[config.mk]
export PLATFORM = asap7
export DESIGN_NAME = driver_input_conditioner
export DESIGN_NICKNAME = d
export VERILOG_FILES = /design/src/rtl/driver_input_conditioner.sv
export SDC_FILE = /design/constraint.sdc
export NUM_CORES = 1
export LEC_CHECK = 0
export BUFFER_PORTS_ARGS = -buffer_cell BUFx3_ASAP7_75t_R
export CORE_ASPECT_RATIO = 1.2
export CORE_UTILIZATION = 59
export CORNER = TC
export CTS_CLUSTER_SIZE = 30
export DETAILED_ROUTE_END_ITERATION = 10
export HOLD_SLACK_MARGIN = 10.0
export PLACE_DENSITY_LB_ADDON = 0.3
export SLEW_MARGIN = 5
export SYNTH_ARGS = -nofsm -noshare
export SYNTH_HDL_FRONTEND = slang
export SYNTH_HIERARCHICAL = 1
export SYNTH_MINIMUM_KEEP_SIZE = 0
export SYNTH_SLANG_ARGS = --single-unit
[constraint.sdc]
# times in ps, capacitances in fF
create_clock -name clock -period 310 [get_ports clock]
set_input_delay 46.5 -clock clock [delete_from_list [all_inputs] [get_ports clock]]
set_output_delay 46.5 -clock clock [all_outputs]
set_load 3 [all_outputs]
[src/rtl/driver_input_conditioner.sv]
// Driver input conditioner: synchronizes and debounces the speed buttons,
// turns presses into single-cycle request pulses with auto-repeat and
// mutual lockout, and filters the driver-awareness sensor code.

// Per-button lane: 2-FF sync, debounce, pulse/repeat FSM.
module dic_button #(
    parameter int unsigned DEBOUNCE_CYCLES = 4,
    parameter int unsigned REPEAT_DELAY    = 16,
    parameter int unsigned REPEAT_RATE     = 4
) (
    input  logic clock,
    input  logic reset_n,
    input  logic raw_i,
    input  logic lock_i,   // both debounced buttons high
    input  logic clear_i,  // both debounced buttons low
    output logic deb_o,
    output logic pulse_o
);
    localparam int unsigned DB_W  = $clog2(DEBOUNCE_CYCLES + 1);
    localparam int unsigned RP_M  = (REPEAT_DELAY > REPEAT_RATE) ? REPEAT_DELAY : REPEAT_RATE;
    localparam int unsigned RP_W  = $clog2(RP_M + 1);
    localparam logic [DB_W-1:0] DB_MAX   = DB_W'(DEBOUNCE_CYCLES);
    localparam logic [RP_W-1:0] RP_DELAY = RP_W'(REPEAT_DELAY);
    localparam logic [RP_W-1:0] RP_RATE  = RP_W'(REPEAT_RATE);

    typedef enum logic [1:0] {IDLE, HOLD, REPEAT, LOCK} state_t;

    logic [1:0]      sync_q;
    logic            deb_q, deb_d;
    logic [DB_W-1:0] dcnt_q, dcnt_d;
    state_t          state_q, state_d;
    logic [RP_W-1:0] rcnt_q, rcnt_d;
    logic            pulse_q, pulse_d;

    // Debounce: count consecutive samples that disagree with the debounced state.
    always_comb begin
        deb_d  = deb_q;
        dcnt_d = '0;
        if (sync_q[1] != deb_q) begin
            if (dcnt_q + 1'b1 >= DB_MAX) begin
                deb_d  = ~deb_q;
                dcnt_d = '0;
            end else begin
                dcnt_d = dcnt_q + 1'b1;
            end
        end
    end

    // Pulse FSM: first pulse on press, delayed repeat, then periodic repeat.
    // Release wins over a repeat landing on the same edge; lockout wins over all.
    always_comb begin
        state_d = state_q;
        rcnt_d  = rcnt_q;
        pulse_d = 1'b0;
        case (state_q)
            IDLE: begin
                rcnt_d = '0;
                if (lock_i) begin
                    state_d = LOCK;
                end else if (deb_q) begin
                    state_d = HOLD;
                    pulse_d = 1'b1;
                end
            end
            HOLD: begin
                if (lock_i) begin
                    state_d = LOCK;
                    rcnt_d  = '0;
                end else if (!deb_q) begin
                    state_d = IDLE;
                    rcnt_d  = '0;
                end else if (rcnt_q + 1'b1 >= RP_DELAY) begin
                    state_d = REPEAT;
                    pulse_d = 1'b1;
                    rcnt_d  = '0;
                end else begin
                    rcnt_d = rcnt_q + 1'b1;
                end
            end
            REPEAT: begin
                if (lock_i) begin
                    state_d = LOCK;
                    rcnt_d  = '0;
                end else if (!deb_q) begin
                    state_d = IDLE;
                    rcnt_d  = '0;
                end else if (rcnt_q + 1'b1 >= RP_RATE) begin
                    pulse_d = 1'b1;
                    rcnt_d  = '0;
                end else begin
                    rcnt_d = rcnt_q + 1'b1;
                end
            end
            default: begin
                rcnt_d = '0;
                if (clear_i) state_d = IDLE;
            end
        endcase
    end

    // State registers.
    always_ff @(posedge clock or negedge reset_n) begin
        if (!reset_n) begin
            sync_q  <= '0;
            deb_q   <= 1'b0;
            dcnt_q  <= '0;
            state_q <= IDLE;
            rcnt_q  <= '0;
            pulse_q <= 1'b0;
        end else begin
            sync_q  <= {sync_q[0], raw_i};
            deb_q   <= deb_d;
            dcnt_q  <= dcnt_d;
            state_q <= state_d;
            rcnt_q  <= rcnt_d;
            pulse_q <= pulse_d;
        end
    end

    assign deb_o   = deb_q;
    assign pulse_o = pulse_q;
endmodule

module driver_input_conditioner #(
    parameter int unsigned DEBOUNCE_CYCLES = 4,
    parameter int unsigned REPEAT_DELAY    = 16,
    parameter int unsigned REPEAT_RATE     = 4,
    parameter int unsigned AWARE_STABLE    = 3,
    parameter int unsigned ALERT_LEVEL     = 5
) (
    input  logic       clock,
    input  logic       reset_n,
    input  logic       btn_up_raw,
    input  logic       btn_down_raw,
    input  logic [2:0] awareness_raw,
    output logic       speed_up,
    output logic       speed_down,
    output logic [2:0] awareness,
    output logic       alert
);
    localparam int unsigned AW_W = $clog2(AWARE_STABLE + 1);
    localparam logic [AW_W-1:0] AW_MAX = AW_W'(AWARE_STABLE);

    logic [1:0] raw, deb, pulse;
    logic       lock, clear;

    assign raw   = {btn_down_raw, btn_up_raw};
    assign lock  = &deb;
    assign clear = ~|deb;

    // Lane 0 = speed up, lane 1 = speed down.
    for (genvar g = 0; g < 2; g++) begin : g_btn
        dic_button #(
            .DEBOUNCE_CYCLES(DEBOUNCE_CYCLES),
            .REPEAT_DELAY   (REPEAT_DELAY),
            .REPEAT_RATE    (REPEAT_RATE)
        ) u_btn (
            .clock  (clock),
            .reset_n(reset_n),
            .raw_i  (raw[g]),
            .lock_i (lock),
            .clear_i(clear),
            .deb_o  (deb[g]),
            .pulse_o(pulse[g])
        );
    end

    assign speed_up   = pulse[0];
    assign speed_down = pulse[1];

    logic [2:0]      as1_q, as2_q;
    logic [2:0]      cand_q, cand_d;
    logic [AW_W-1:0] acnt_q, acnt_d;
    logic [2:0]      aw_q, aw_d;
    logic            alert_q, alert_d;

    // Awareness filter: publish the candidate once it has been seen
    // AWARE_STABLE times in a row; count saturates at the threshold.
    always_comb begin
        cand_d = cand_q;
        acnt_d = acnt_q;
        aw_d   = aw_q;
        if (as2_q != cand_q) begin
            cand_d = as2_q;
            acnt_d = AW_W'(1);
        end else if (acnt_q < AW_MAX) begin
            acnt_d = acnt_q + 1'b1;
        end
        if (acnt_d >= AW_MAX) aw_d = cand_d;
        alert_d = (32'(aw_q) >= ALERT_LEVEL);
    end

    // Awareness sync, filter and alert registers.
    always_ff @(posedge clock or negedge reset_n) begin
        if (!reset_n) begin
            as1_q   <= '0;
            as2_q   <= '0;
            cand_q  <= '0;
            acnt_q  <= '0;
            aw_q    <= '0;
            alert_q <= 1'b0;
        end else begin
            as1_q   <= awareness_raw;
            as2_q   <= as1_q;
            cand_q  <= cand_d;
            acnt_q  <= acnt_d;
            aw_q    <= aw_d;
            alert_q <= alert_d;
        end
    end

    assign awareness = aw_q;
    assign alert     = alert_q;
endmodule

== After elaboration in Yosys (flattened, before gate mapping) ==
Cells that the tools add are included.

* Flip-flop bits (word level): 43
* Input port bits: 7
* Output and inout port bits: 6
* Word-level logic and storage cells: 113

* Add/subtract/negate cells: 5
* $lt $le $gt $ge: 9
* Equality and inequality tests: 15
* Mux-type cells: 56
* Bitwise gates (word level): 2
* Reduce and logical (&&, ||, !) cells: 8

{| class="wikitable"
|+ Operators with widths
! kind !! count
|-
| two-way mux 5 bit || 12
|-
| two-way mux 2 bit || 17
|-
| one-hot mux 5 bit (2 select lines) || 2
|-
| two-way mux 1 bit || 16
|-
| two-way mux 3 bit || 5
|-
| one-hot mux 2 bit (3 select lines) || 2
|-
| adder 5 x 1 -> 5 bit, second input constant || 2
|-
| >= comparator 5 x 3 -> 1 bit, second input constant || 2
|-
| >= comparator 5 bit, second input constant || 2
|-
| >= comparator 3 bit, second input constant || 3
|-
| != test 4 x 1 -> 1 bit, second input constant || 2
|-
| AND reduction 4 bit || 2
|-
| adder 3 x 1 -> 3 bit, second input constant || 2
|-
| != test 3 x 2 -> 1 bit, second input constant || 2
|-
| one-hot mux 1 bit (3 select lines) || 2
|-
| AND reduction 2 bit || 3
|-
| == test 2 x 1 -> 1 bit, second input constant || 2
|-
| == test 2 bit, second input constant || 2
|-
| zero test 2 bit || 2
|-
| != test 4 x 3 -> 1 bit, second input constant || 1
|-
| != test 4 bit, second input constant || 1
|-
| != test 3 x 1 -> 1 bit, second input constant || 1
|-
| != test 3 bit || 1
|-
| != test 3 bit, second input constant || 1
|-
| 6 further kinds || 8
|}

== Longest topological paths before layout ==
Gate-level depths: netlist of run 1.

* Depth after elaboration: 6
* Depth in mapped cells: 6
* Gate-level depth less buffers: 5

== Modules after synthesis ==
The synthesis of run 1 kept the hierarchy.

{| class="wikitable"
|+ Modules (own cells, without submodules)
! module !! instances !! cells an instance !! area each (µm²) !! seq. area each (µm²)
|-
| dic_button || 2 || 56 || 8.835 || 4.549
|-
| driver_input_conditioner || 1 || 46 || 8.500 || 5.686
|}

== Least setup slack after synthesis of run 1 ==
Ideal clock, no wire load.

* Path kind: register -> register
* From: register g_btn[0].u_btn.deb_q
* To: register g_btn[1].u_btn.rcnt_q[0]
* Setup time: 18.9 ps
* Arrival time: 222.9 ps
* Data required time: 291.1 ps
* Setup slack: 68.2 ps
* Cell stages (with the launch flop): 7
* Path buffers: 1
* Period minus slack after synthesis: 241.8 ps
* Cell sequence: DFFASRHQNx1 BUFx2 INVx1 AND2x2 NOR2x1 AND5x1 OA21x2

* Word-level cells in the longest chain between the ends: 3
* Elaborated cells on any way between the ends: 4
* Classes of those cells: mux: 3; reduce/logical: 1

{| class="wikitable"
|+ Ends and longest elaborated chain
! what !! line !! RTL
|-
| start, declared || 29 || <nowiki>logic deb_q, deb_d;</nowiki>
|-
| start signal, assigned || 105 || <nowiki>deb_q <= 1'b0;</nowiki>
|-
| start signal, assigned || 112 || <nowiki>deb_q <= deb_d;</nowiki>
|-
| AND reduction 2 bit (*) || 148 || <nowiki>assign lock = &deb;</nowiki>
|-
| net lock || 145 || <nowiki>logic lock, clear;</nowiki>
|-
| two-way mux 5 bit (on tied branches) || 81, 66 ||
|-
| one-hot mux 5 bit (2 select lines) (*) || 55 || <nowiki>case (state_q)</nowiki>
|-
| net g_btn[1].u_btn.rcnt_d[0] || 32 || <nowiki>logic [RP_W-1:0] rcnt_q, rcnt_d;</nowiki>
|-
| end signal, assigned || 115 || <nowiki>rcnt_q <= rcnt_d;</nowiki>
|-
| end, declared || 32 ||
|}

The timed path passes the listed nets; every way through them passes the cells marked *.
A chain may end at the register's enable or synchronous reset.

== Final worst setup path of run 1 ==
* From: register g_btn[1].u_btn.deb_q
* To: register g_btn[0].u_btn.rcnt_q[1]

* Word-level cells in the longest chain between the ends: 3
* Elaborated cells on any way between the ends: 4
* Classes of those cells: mux: 3; reduce/logical: 1

{| class="wikitable"
|+ Ends and longest elaborated chain
! what !! line
|-
| start, declared || 29
|-
| start signal, assigned || 105
|-
| start signal, assigned || 112
|-
| AND reduction 2 bit (*) || 148
|-
| net lock || 145
|-
| two-way mux 5 bit (on tied branches) || 81, 66
|-
| one-hot mux 5 bit (2 select lines) (*) || 55
|-
| net g_btn[0].u_btn.rcnt_d[1] || 32
|-
| end signal, assigned || 115
|-
| end, declared || 32
|}

Marks and branches as above.

==> results of run 1 <==
power by group:
group	total, mW	switching [mW]	internal [mW]
clock	0.0697	0.0475	0.0222
combinational	0.205	0.0983	0.107
sequential	0.208	0.0394	0.169
total	0.483	0.185	0.298
cell type report:
| cell class | instances | area, um^2 | area share, % |
|---|---|---|---|
| Inverter | 25 | 1.094 | 3.479 |
| Clock inverter | 2 | 0.1458 | 0.4638 |
| Multi-Input combinational cell | 85 | 9.725 | 30.94 |
| Tie cell | 39 | 1.706 | 5.427 |
| Clock buffer | 6 | 0.4374 | 1.391 |
| Timing Repair Buffer | 25 | 2.027 | 6.447 |
| Sequential cell | 39 | 14.78 | 47.03 |
| Tap cell | 52 | 1.516 | 4.824 |
cells in the final DEF, fill, tap and decap left out:
cell type    count
NAND2x1          4
DFFASRHQNx1     39
BUFx3           14
INVx3            2
AO32x1           2
OR5x1            3
OA31x2           2
AND2x2           7
INVx1           25
AND3x1           4
XOR2x2          11
AND5x1           4
OR4x2            2
BUFx2           17
OA211x2          4
OR3x1            8
AND4x1           1
OR4x1            4
NAND3x1          2
TIEHIx1         39
AOI21x1          3
NOR2x1           7
OAI21x1          4
OA21x2          10
XNOR2x2          3
per-layer routing:
metal	global-route usage, %	part of all wire [%]	up-vias
M7	0	0	-
M4	2.279	5.8	16
M5	2.410	3.1	0
M3	13.49	55	69
M6	0	0	0
M1	-	-	608
M2	13.14	36	869
path summary, 6_finish.rpt:
check	endpoint	slack [ps]	startpoint
max	g_btn[0].u_btn/rcnt_q[1]	73	g_btn[1].u_btn/deb_o
min	g_btn[0].u_btn/rcnt_q[0]	17	reset_n
max reg2reg	g_btn[0].u_btn/rcnt_q[1]	73	g_btn[1].u_btn/deb_o
max in group asynchronous	cand_q[1]	259	reset_n
min in group clock	g_btn[1].u_btn/sync_q[0]	22	btn_down_raw
min reg2reg	as2_q[0]	45	as1_q[0]
state kept, by name (all words and copies together), names as in the netlist:
signal               cells
as2_q                    3
alert                    1
g_btn.u_btn/deb_o        2
acnt_q                   2
as1_q                    3
g_btn.u_btn/pulse_o      2
g_btn.u_btn/rcnt_q       8
g_btn.u_btn/sync_q       4
awareness                3
g_btn.u_btn/state_q      4
cand_q                   3
g_btn.u_btn/dcnt_q       4
what timing repair did:
| action | in CTS | in global routing |
|---|---|---|
| gates resized for setup | 0 | 0 |
| endpoints found under the hold margin | 44 | 0 |
| hold buffers | 11 | 0 |
| endpoints found under the setup margin | 0 | 0 |
logic make-up (layout without fill, tap and decap cells):
| kind of cell | after synthesis | after routing | share of synthesized area [%] |
|---|---|---|---|
| xor gates and xnor gates | 14 | 14 | 8.579 |
| DFF | 39 | 39 | 56.49 |
| other | 3 | 39 | 0.5014 |
| AOI/OAI and AO/OA | 25 | 25 | 11.36 |
| buffers and inverters | 31 | 58 | 5.850 |
| and+or+nand+nor | 46 | 46 | 17.21 |
worst max-delay path, stage by stage, from the launching register on:
cell         delay [ps]
DFFASRHQNx1          66
INVx1                20
AND2x2               37
NOR2x1               26
AND5x1               48
OA21x2               24
==> flow_summary_export.csv, run 1 <==
group,metric,value,unit
run_status,status,"complete, no violations",
layout,syn2layout_area_growth,20.11,%
yosys,synth_area,26.17,um^2
floorplanning,core.rowCount,26,
yosys,synth_common_cells,"DFFASRHQNx1 (39), INVx1 (25), XOR2x2 (11)",
routing,drt-total-wl,359,um
floorplanning,die_width,8.079,um
run,drv_cap,0,
cts,cts-root-buf,"BUFx2",
timing,rsz0062_at_grt,"no",
cts,clk_path_buf_depth,2,
timing,period_minus_slack,237.0,ps
floorplanning,die_y,9.295,um
timing,holdWs,16.98,ps
timing,drv_slew,0,
place,io_buffers,12,
global_route,grt_pass1_vias,1479,
timing,fin_ws,73.01,ps
yosys,yosys.area.top_type,"DFFASRHQNx1",
worst_setup_path,ff2ff_path_depth,5,
layout,diodes,0,
yosys,yosys_register_bits,39,
routing,wl_m4,21,um
worst_setup_path,worstPathRequired,348,ps
worst_setup_path,cp.arrival,275,ps
yosys,synth.area.top_cells,"DFFASRHQNx1 (56%), XOR2x2 (6.7%), INVx1 (4.2%)",
yosys,synth_cell_types,23,
floorplanning,ioPinCount,13,
timing,slew_headroom,65.00,%
layout,final_core_util,74.04,%
yosys,yosysSeqAreaShare,56.49,%
yosys,synth_flop_cell,"DFFASRHQNx1",
cts,post-cts-setup-buffers,0,
floorplanning,core_area,42.46,um^2
timing,skew,5.319,ps
floorplanning,dieArea,75.09,um^2
routing,wl_per_cell,1.315,um
power,leakagePower,18.52,nW
layout,nets,227,
timing,tns,0,ps
global_route,grt_max_degree,40,
worst_setup_path,worst_setup_path_end_kind,"flop",
floorplanning,initial_core_util,61.64,%
global_route,grt_overflow,0,
layout,design_area,31.43,um^2
worst_setup_path,critical_path_class,"reg2reg",
global_route,grt_pass1_wl,624,um
global_route,track_usage,6.407,%
worst_setup_path,critPathMaxFanout,8,
place,dpl.hpwl,267.3,um
min_path,hold_path.class,"in2async",
yosys,async_flop_share,100.0,%
routing,postRouteAntennaNets,0,
cts,clk_pin_slew,37,ps
yosys,synth_most_common_cell,"DFFASRHQNx1",
layout,fillers,209,
cts,worstSkewPairLatency,54,ps
yosys,yosysWarnings,34,
place,place_area,30.05,um^2
timing,setup_viol,0,
cts,cts_htree_levels,2,
worst_setup_path,start_kind,"flop",
routing,drtPass1Iterations,4,
timing,fmax,4.220,GHz
place,pre_cts_slack,79.31,ps
routing,viasPerCell,5.722,
routing,drt_iter0_markers,53,
place,place_congestion,0.5335,
routing,vias,1562,
timing,worst_slew_pin_slew,112.0,ps
layout,drive_gt1_share,32.58,%
place,dp_cells,254,
power,powerDensity,15380,nW/um^2
routing,drcViolationCount,0,
cts,cts_buffers,5,
routing,drt-m2-wl,130,um
power,ir_drop,3128,uV
yosys,synth_top_cell_area_share,56.49,%
routing,dr_wl_m3,196,um
power,finalPower,0.4833,mW
layout,instances_no_fill,273,
cts,cts.sinks,39,
yosys,syn_avg_cell_area,0.1656,um^2
timing,final_hold_viol_count,0,
yosys,synthCells,158,
timing,layout_worst_path_cycle_share,76.45,%
cts,cts_tree,"built",
Note: power is estimated with default switching activity, not from simulation.
==> run 2: changes to the inputs <==
Settings changed: CORE_UTILIZATION 59 to 53.
Clock period 310 ps to 200 ps, I/O delays scaled along.
==> flow_summary_export.csv, run 2 (synthesis gave the netlist of run 1 again) <==
group,metric,value,unit
run_status,violations,"setup timing",
cts,clk_path_buf_depth,2,
place,io_buffers,12,
cts,cts_tree,"built",
worst_setup_path,critPathMaxFanout,6,
worst_setup_path,ff2ff_path_depth,5,
routing,viasPerCell,5.634,
place,pre_cts_slack,-3.508,ps
worst_setup_path,reg2reg_slack,-13,ps
cts,clk_pin_slew,42,ps
power,leakagePower,23.53,nW
global_route,grt_pass1_wl,687,um
routing,postRouteAntennaNets,0,
routing,drcViolationCount,0,
worst_setup_path,cp.arrival,252,ps
global_route,grt_overflow,0,
timing,fmax,4.695,GHz
layout,largest_register,"g_btn.u_btn/rcnt_q",
power,ir_drop,6231,uV
layout,drive_gt1_share,43.60,%
run,drv_cap,0,
layout,fillers,219,
min_path,hold_path.class,"in2reg",
timing,fin_ws,-12.98,ps
worst_setup_path,start_kind,"flop",
place,dp_cells,273,
layout,largest_register_ffs,8,
run_status,status,"finished, violations left",
cts,cts_htree_levels,2,
place,place_congestion,0.5442,
floorplanning,core.rowCount,28,
floorplanning,initial_core_util,54.33,%
power,powerDensity,24650,nW/um^2
floorplanning,ioPinCount,13,
worst_setup_path,worst_setup_path_end_kind,"flop",
min_path,min_from,"awareness_raw[1]",
timing,skew,6.100,ps
floorplanning,core_area,48.17,um^2
layout,syn2layout_area_growth,33.93,%
routing,drtPass1Iterations,3,
place,dpl.hpwl,293.2,um
timing,period_minus_slack,213.0,ps
floorplanning,die_y,9.697,um
worst_setup_path,rr_endpoint,"g_btn[0].u_btn/rcnt_q[1]",
cts,cts-root-buf,"BUFx2",
worst_setup_path,worstPathRequired,239,ps
worst_setup_path,critPathLaunch,"g_btn[1].u_btn/deb_o",
timing,setup_viol,11,
power,finalPower,0.8640,mW
routing,drt_iter0_markers,53,
timing,tns,-90.54,ps
layout,instances_no_fill,306,
routing,vias,1724,
timing,drv_slew,0,
routing,drt-total-wl,401,um
timing,worst_slew_pin_slew,162.7,ps
worst_setup_path,critical_path_class,"reg2reg",
timing,rsz0062_at_grt,"yes",
timing,slew_headroom,49.16,%
cts,cts_buffers,5,
layout,nets,256,
timing,final_hold_viol_count,0,
layout,diodes,0,
worst_setup_path,r2r-start,"g_btn[1].u_btn/deb_o",
floorplanning,die_width,8.414,um
worst_setup_path,endpoint,"g_btn[0].u_btn/rcnt_q[1]",
floorplanning,dieArea,81.59,um^2
layout,final_cell_mix,"DFFASRHQNx1 (39), TIEHIx1 (39), BUFx3 (35)",
global_route,grt_max_degree,40,
layout,design_area,35.05,um^2
cts,worstSkewPairLatency,55,ps
place,place_area,32.16,um^2
global_route,grt_pass1_vias,1620,
timing,layout_worst_path_cycle_share,106.5,%
routing,wl_per_cell,1.310,um
cts,cts.sinks,39,
global_route,track_usage,6.487,%
==> run 2: cell types whose count changed in the layout (fill, tap and decap cells not counted), moves of 3 or more <==
cell	delta
BUFx2	+5
NOR2x1	-3
BUFx3	+21
NOR2x2	+3
==> run 2: worst max-delay path: stages, from the launching register on <==
cell         delay, ps
DFFASRHQNx1         79
INVx5               13
AND2x4              27
NOR2x2              18
AND5x2              36
OA21x2              22
==> run 2: worst min-delay path by stage <==
stage,end,cells past startpoint
after floorplan,acnt_q[0],0
after global placement,as1_q[1],1
after global routing,as1_q[1],4
final,as1_q[1],4
after CTS,g_btn[1].u_btn/sync_q[0],4
after detailed placement,g_btn[1].u_btn/sync_q[0],1
==> run 2: power breakdown <==
part	internal, mW	switching (mW)
Sequential	0.262	0.0439
Clock	0.0346	0.0846
Combinational	0.235	0.204
Total	0.531	0.333
==> run 2: metrics by stage <==
stage	utilization (%)	hold slack [ps]
5_1_grt	72.76	13.19
4_1_cts	70.88	15.36
6_report	72.76	16.17
2_1_floorplan	-	8.837
3_5_place_dp	66.77	34.08
3_3_place_gp	66.77	34.13
==> run 2: routing by layer <==
layer | vias up | track usage (%) | wire [um]
M1 | 666 | - | -
M2 | 977 | 13.12 | 138
M3 | 70 | 14.15 | 225
M4 | 11 | 2.555 | 30
M5 | 0 | 1.689 | 6
M6 | 0 | 0 | 0
M7 | - | 0 | 0
==> run 2: layout make-up <==
| class | instances | area [um^2] | area share, % |
|---|---|---|---|
| clock buffers | 5 | 0.3645 | 1.040 |
| clock inverters | 3 | 0.2916 | 0.8319 |
| inverters | 25 | 1.196 | 3.411 |
| multi-input cells | 85 | 10.48 | 29.91 |
| flip-flops and latches | 39 | 14.78 | 42.18 |
| well taps | 56 | 1.633 | 4.659 |
| tie cells | 39 | 1.706 | 4.867 |
| repair buffers | 54 | 4.593 | 13.10 |
==> run 2: timing repair <==
action | CTS | global route
hold buffers | 17 | 0
setup buffers | 1 | 7
endpoints found under the hold margin | 44 | 0
pin swaps | 5 | 8
endpoints found under the setup margin | 12 | 14
gates resized for setup | 0 | 3
==> run 3: changes to the inputs <==
Settings changed: CORE_UTILIZATION 53 to 60, SLEW_MARGIN 5 to 20.
Clock period 200 ps to 260 ps, I/O delays scaled along.
==> flow_summary_export.csv, run 3 (synthesis gave the netlist of run 1 again) <==
group,metric,value,unit
cts,worstSkewPairLatency,54,ps
run,drv_cap,0,
layout,nets,235,
timing,rsz0062_at_grt,"no",
routing,drcViolationCount,0,
cts,post-cts-setup-buffers,0,
min_path,hold_path.class,"in2async",
floorplanning,die_width,8.028,um
worst_setup_path,ff2ff_path_depth,5,
power,leakagePower,19.52,nW
global_route,grt_pass1_wl,616,um
timing,skew,5.596,ps
layout,syn2layout_area_growth,23.06,%
cts,cts_buffers,5,
timing,setup_viol,0,
timing,drv_slew,0,
layout,largest_register,"g_btn.u_btn/rcnt_q",
routing,drt_iter0_markers,17,
layout,diodes,0,
timing,worst_slew_pin_slew,116.0,ps
timing,fin_ws,22.14,ps
cts,clk_pin_slew,36,ps
routing,wl_per_cell,1.270,um
worst_setup_path,rr_endpoint,"g_btn[1].u_btn/rcnt_q[1]",
cts,cts_tree,"built",
place,pre_cts_slack,31.38,ps
routing,drt-total-wl,357,um
worst_setup_path,critPathMaxFanout,8,
floorplanning,core.rowCount,26,
timing,holdWs,24.77,ps
place,place_area,30.22,um^2
worst_setup_path,worstPathRequired,297,ps
place,dp_cells,256,
timing,slew_headroom,63.74,%
layout,final_cell_mix,"DFFASRHQNx1 (39), TIEHIx1 (39), INVx1 (25)",
timing,tns,0,ps
place,place_congestion,0.5296,
cts,clk_path_buf_depth,2,
cts,cts-root-buf,"BUFx2",
layout,instances_no_fill,281,
worst_setup_path,worst_setup_path_end_kind,"flop",
layout,final_core_util,76.54,%
routing,postRouteAntennaNets,0,
timing,layout_worst_path_cycle_share,91.48,%
floorplanning,core_area,42.08,um^2
worst_setup_path,start_kind,"flop",
worst_setup_path,reg2reg_slack,22,ps
floorplanning,die_y,9.234,um
floorplanning,ioPinCount,13,
timing,period_minus_slack,237.9,ps
routing,drtPass1Iterations,3,
global_route,grt_overflow,0,
worst_setup_path,cp.arrival,275,ps
cts,cts_htree_levels,2,
power,powerDensity,18520,nW/um^2
routing,viasPerCell,5.641,
timing,fmax,4.204,GHz
worst_setup_path,r2r-start,"g_btn[0].u_btn/deb_o",
timing,final_hold_viol_count,0,
power,finalPower,0.5965,mW
floorplanning,initial_core_util,62.20,%
floorplanning,dieArea,74.13,um^2
cts,cts.sinks,39,
routing,vias,1585,
global_route,track_usage,6.419,%
layout,largest_register_ffs,8,
place,dpl.hpwl,259,um
layout,design_area,32.21,um^2
worst_setup_path,critical_path_class,"reg2reg",
power,ir_drop,4128,uV
global_route,grt_pass1_vias,1502,
cts,cts.repair.resized,0,
layout,drive_gt1_share,34.93,%
place,io_buffers,12,
run_status,status,"complete, no violations",
global_route,grt_max_degree,40,
[run 3: metal layers]
layer,GRT usage [%],vias up,wire length (um)
M6,0,0,0
M5,2.180,0,8
M4,2.201,12,20
M2,13.13,889,129
M3,13.78,60,199
M1,-,624,-
M7,0,-,0
[run 3: worst max path at each step]
stage,startpoint,to,slack [ps]
after floorplan,g_btn[0].u_btn/deb_o,g_btn[1].u_btn/rcnt_q[0],18
after global placement,g_btn[0].u_btn/deb_o,g_btn[0].u_btn/rcnt_q[0],37
after detailed placement,g_btn[0].u_btn/deb_o,g_btn[1].u_btn/rcnt_q[0],31
after CTS,g_btn[0].u_btn/deb_o,g_btn[1].u_btn/rcnt_q[1],22
after global routing,g_btn[0].u_btn/deb_o,g_btn[1].u_btn/rcnt_q[1],14
final,g_btn[0].u_btn/deb_o,g_btn[1].u_btn/rcnt_q[1],22
[run 3: what timing repair did]
item / in CTS / in global routing
endpoints found under the setup margin: 0 / 0
hold endpoints to repair: 44 / 2
hold buffers: 15 / 2
[run 3: cell type report]
class,instances,area [um^2]
Timing Repair Buffer,33,2.639
Fill cell,188,9.871
Tie cell,39,1.706
Sequential cell,39,14.78
Multi-Input combinational cell,85,9.725
Clock buffer,6,0.5686
Clock inverter,2,0.1750
Inverter,25,1.094
Tap cell,52,1.516
[run 3: critical path: stages (launching register included)]
cell and delay [ps]:
DFFASRHQNx1 66, INVx1 20, AND2x2 38, NOR2x1 26
AND5x1 47, OA21x2 24
[run 3: power breakdown]
part / switching (mW) / total [mW] / internal (mW)
logic: 0.121 / 0.253 / 0.132
clock network: 0.0591 / 0.0989 / 0.0398
registers: 0.0434 / 0.245 / 0.201
total: 0.224 / 0.597 / 0.373
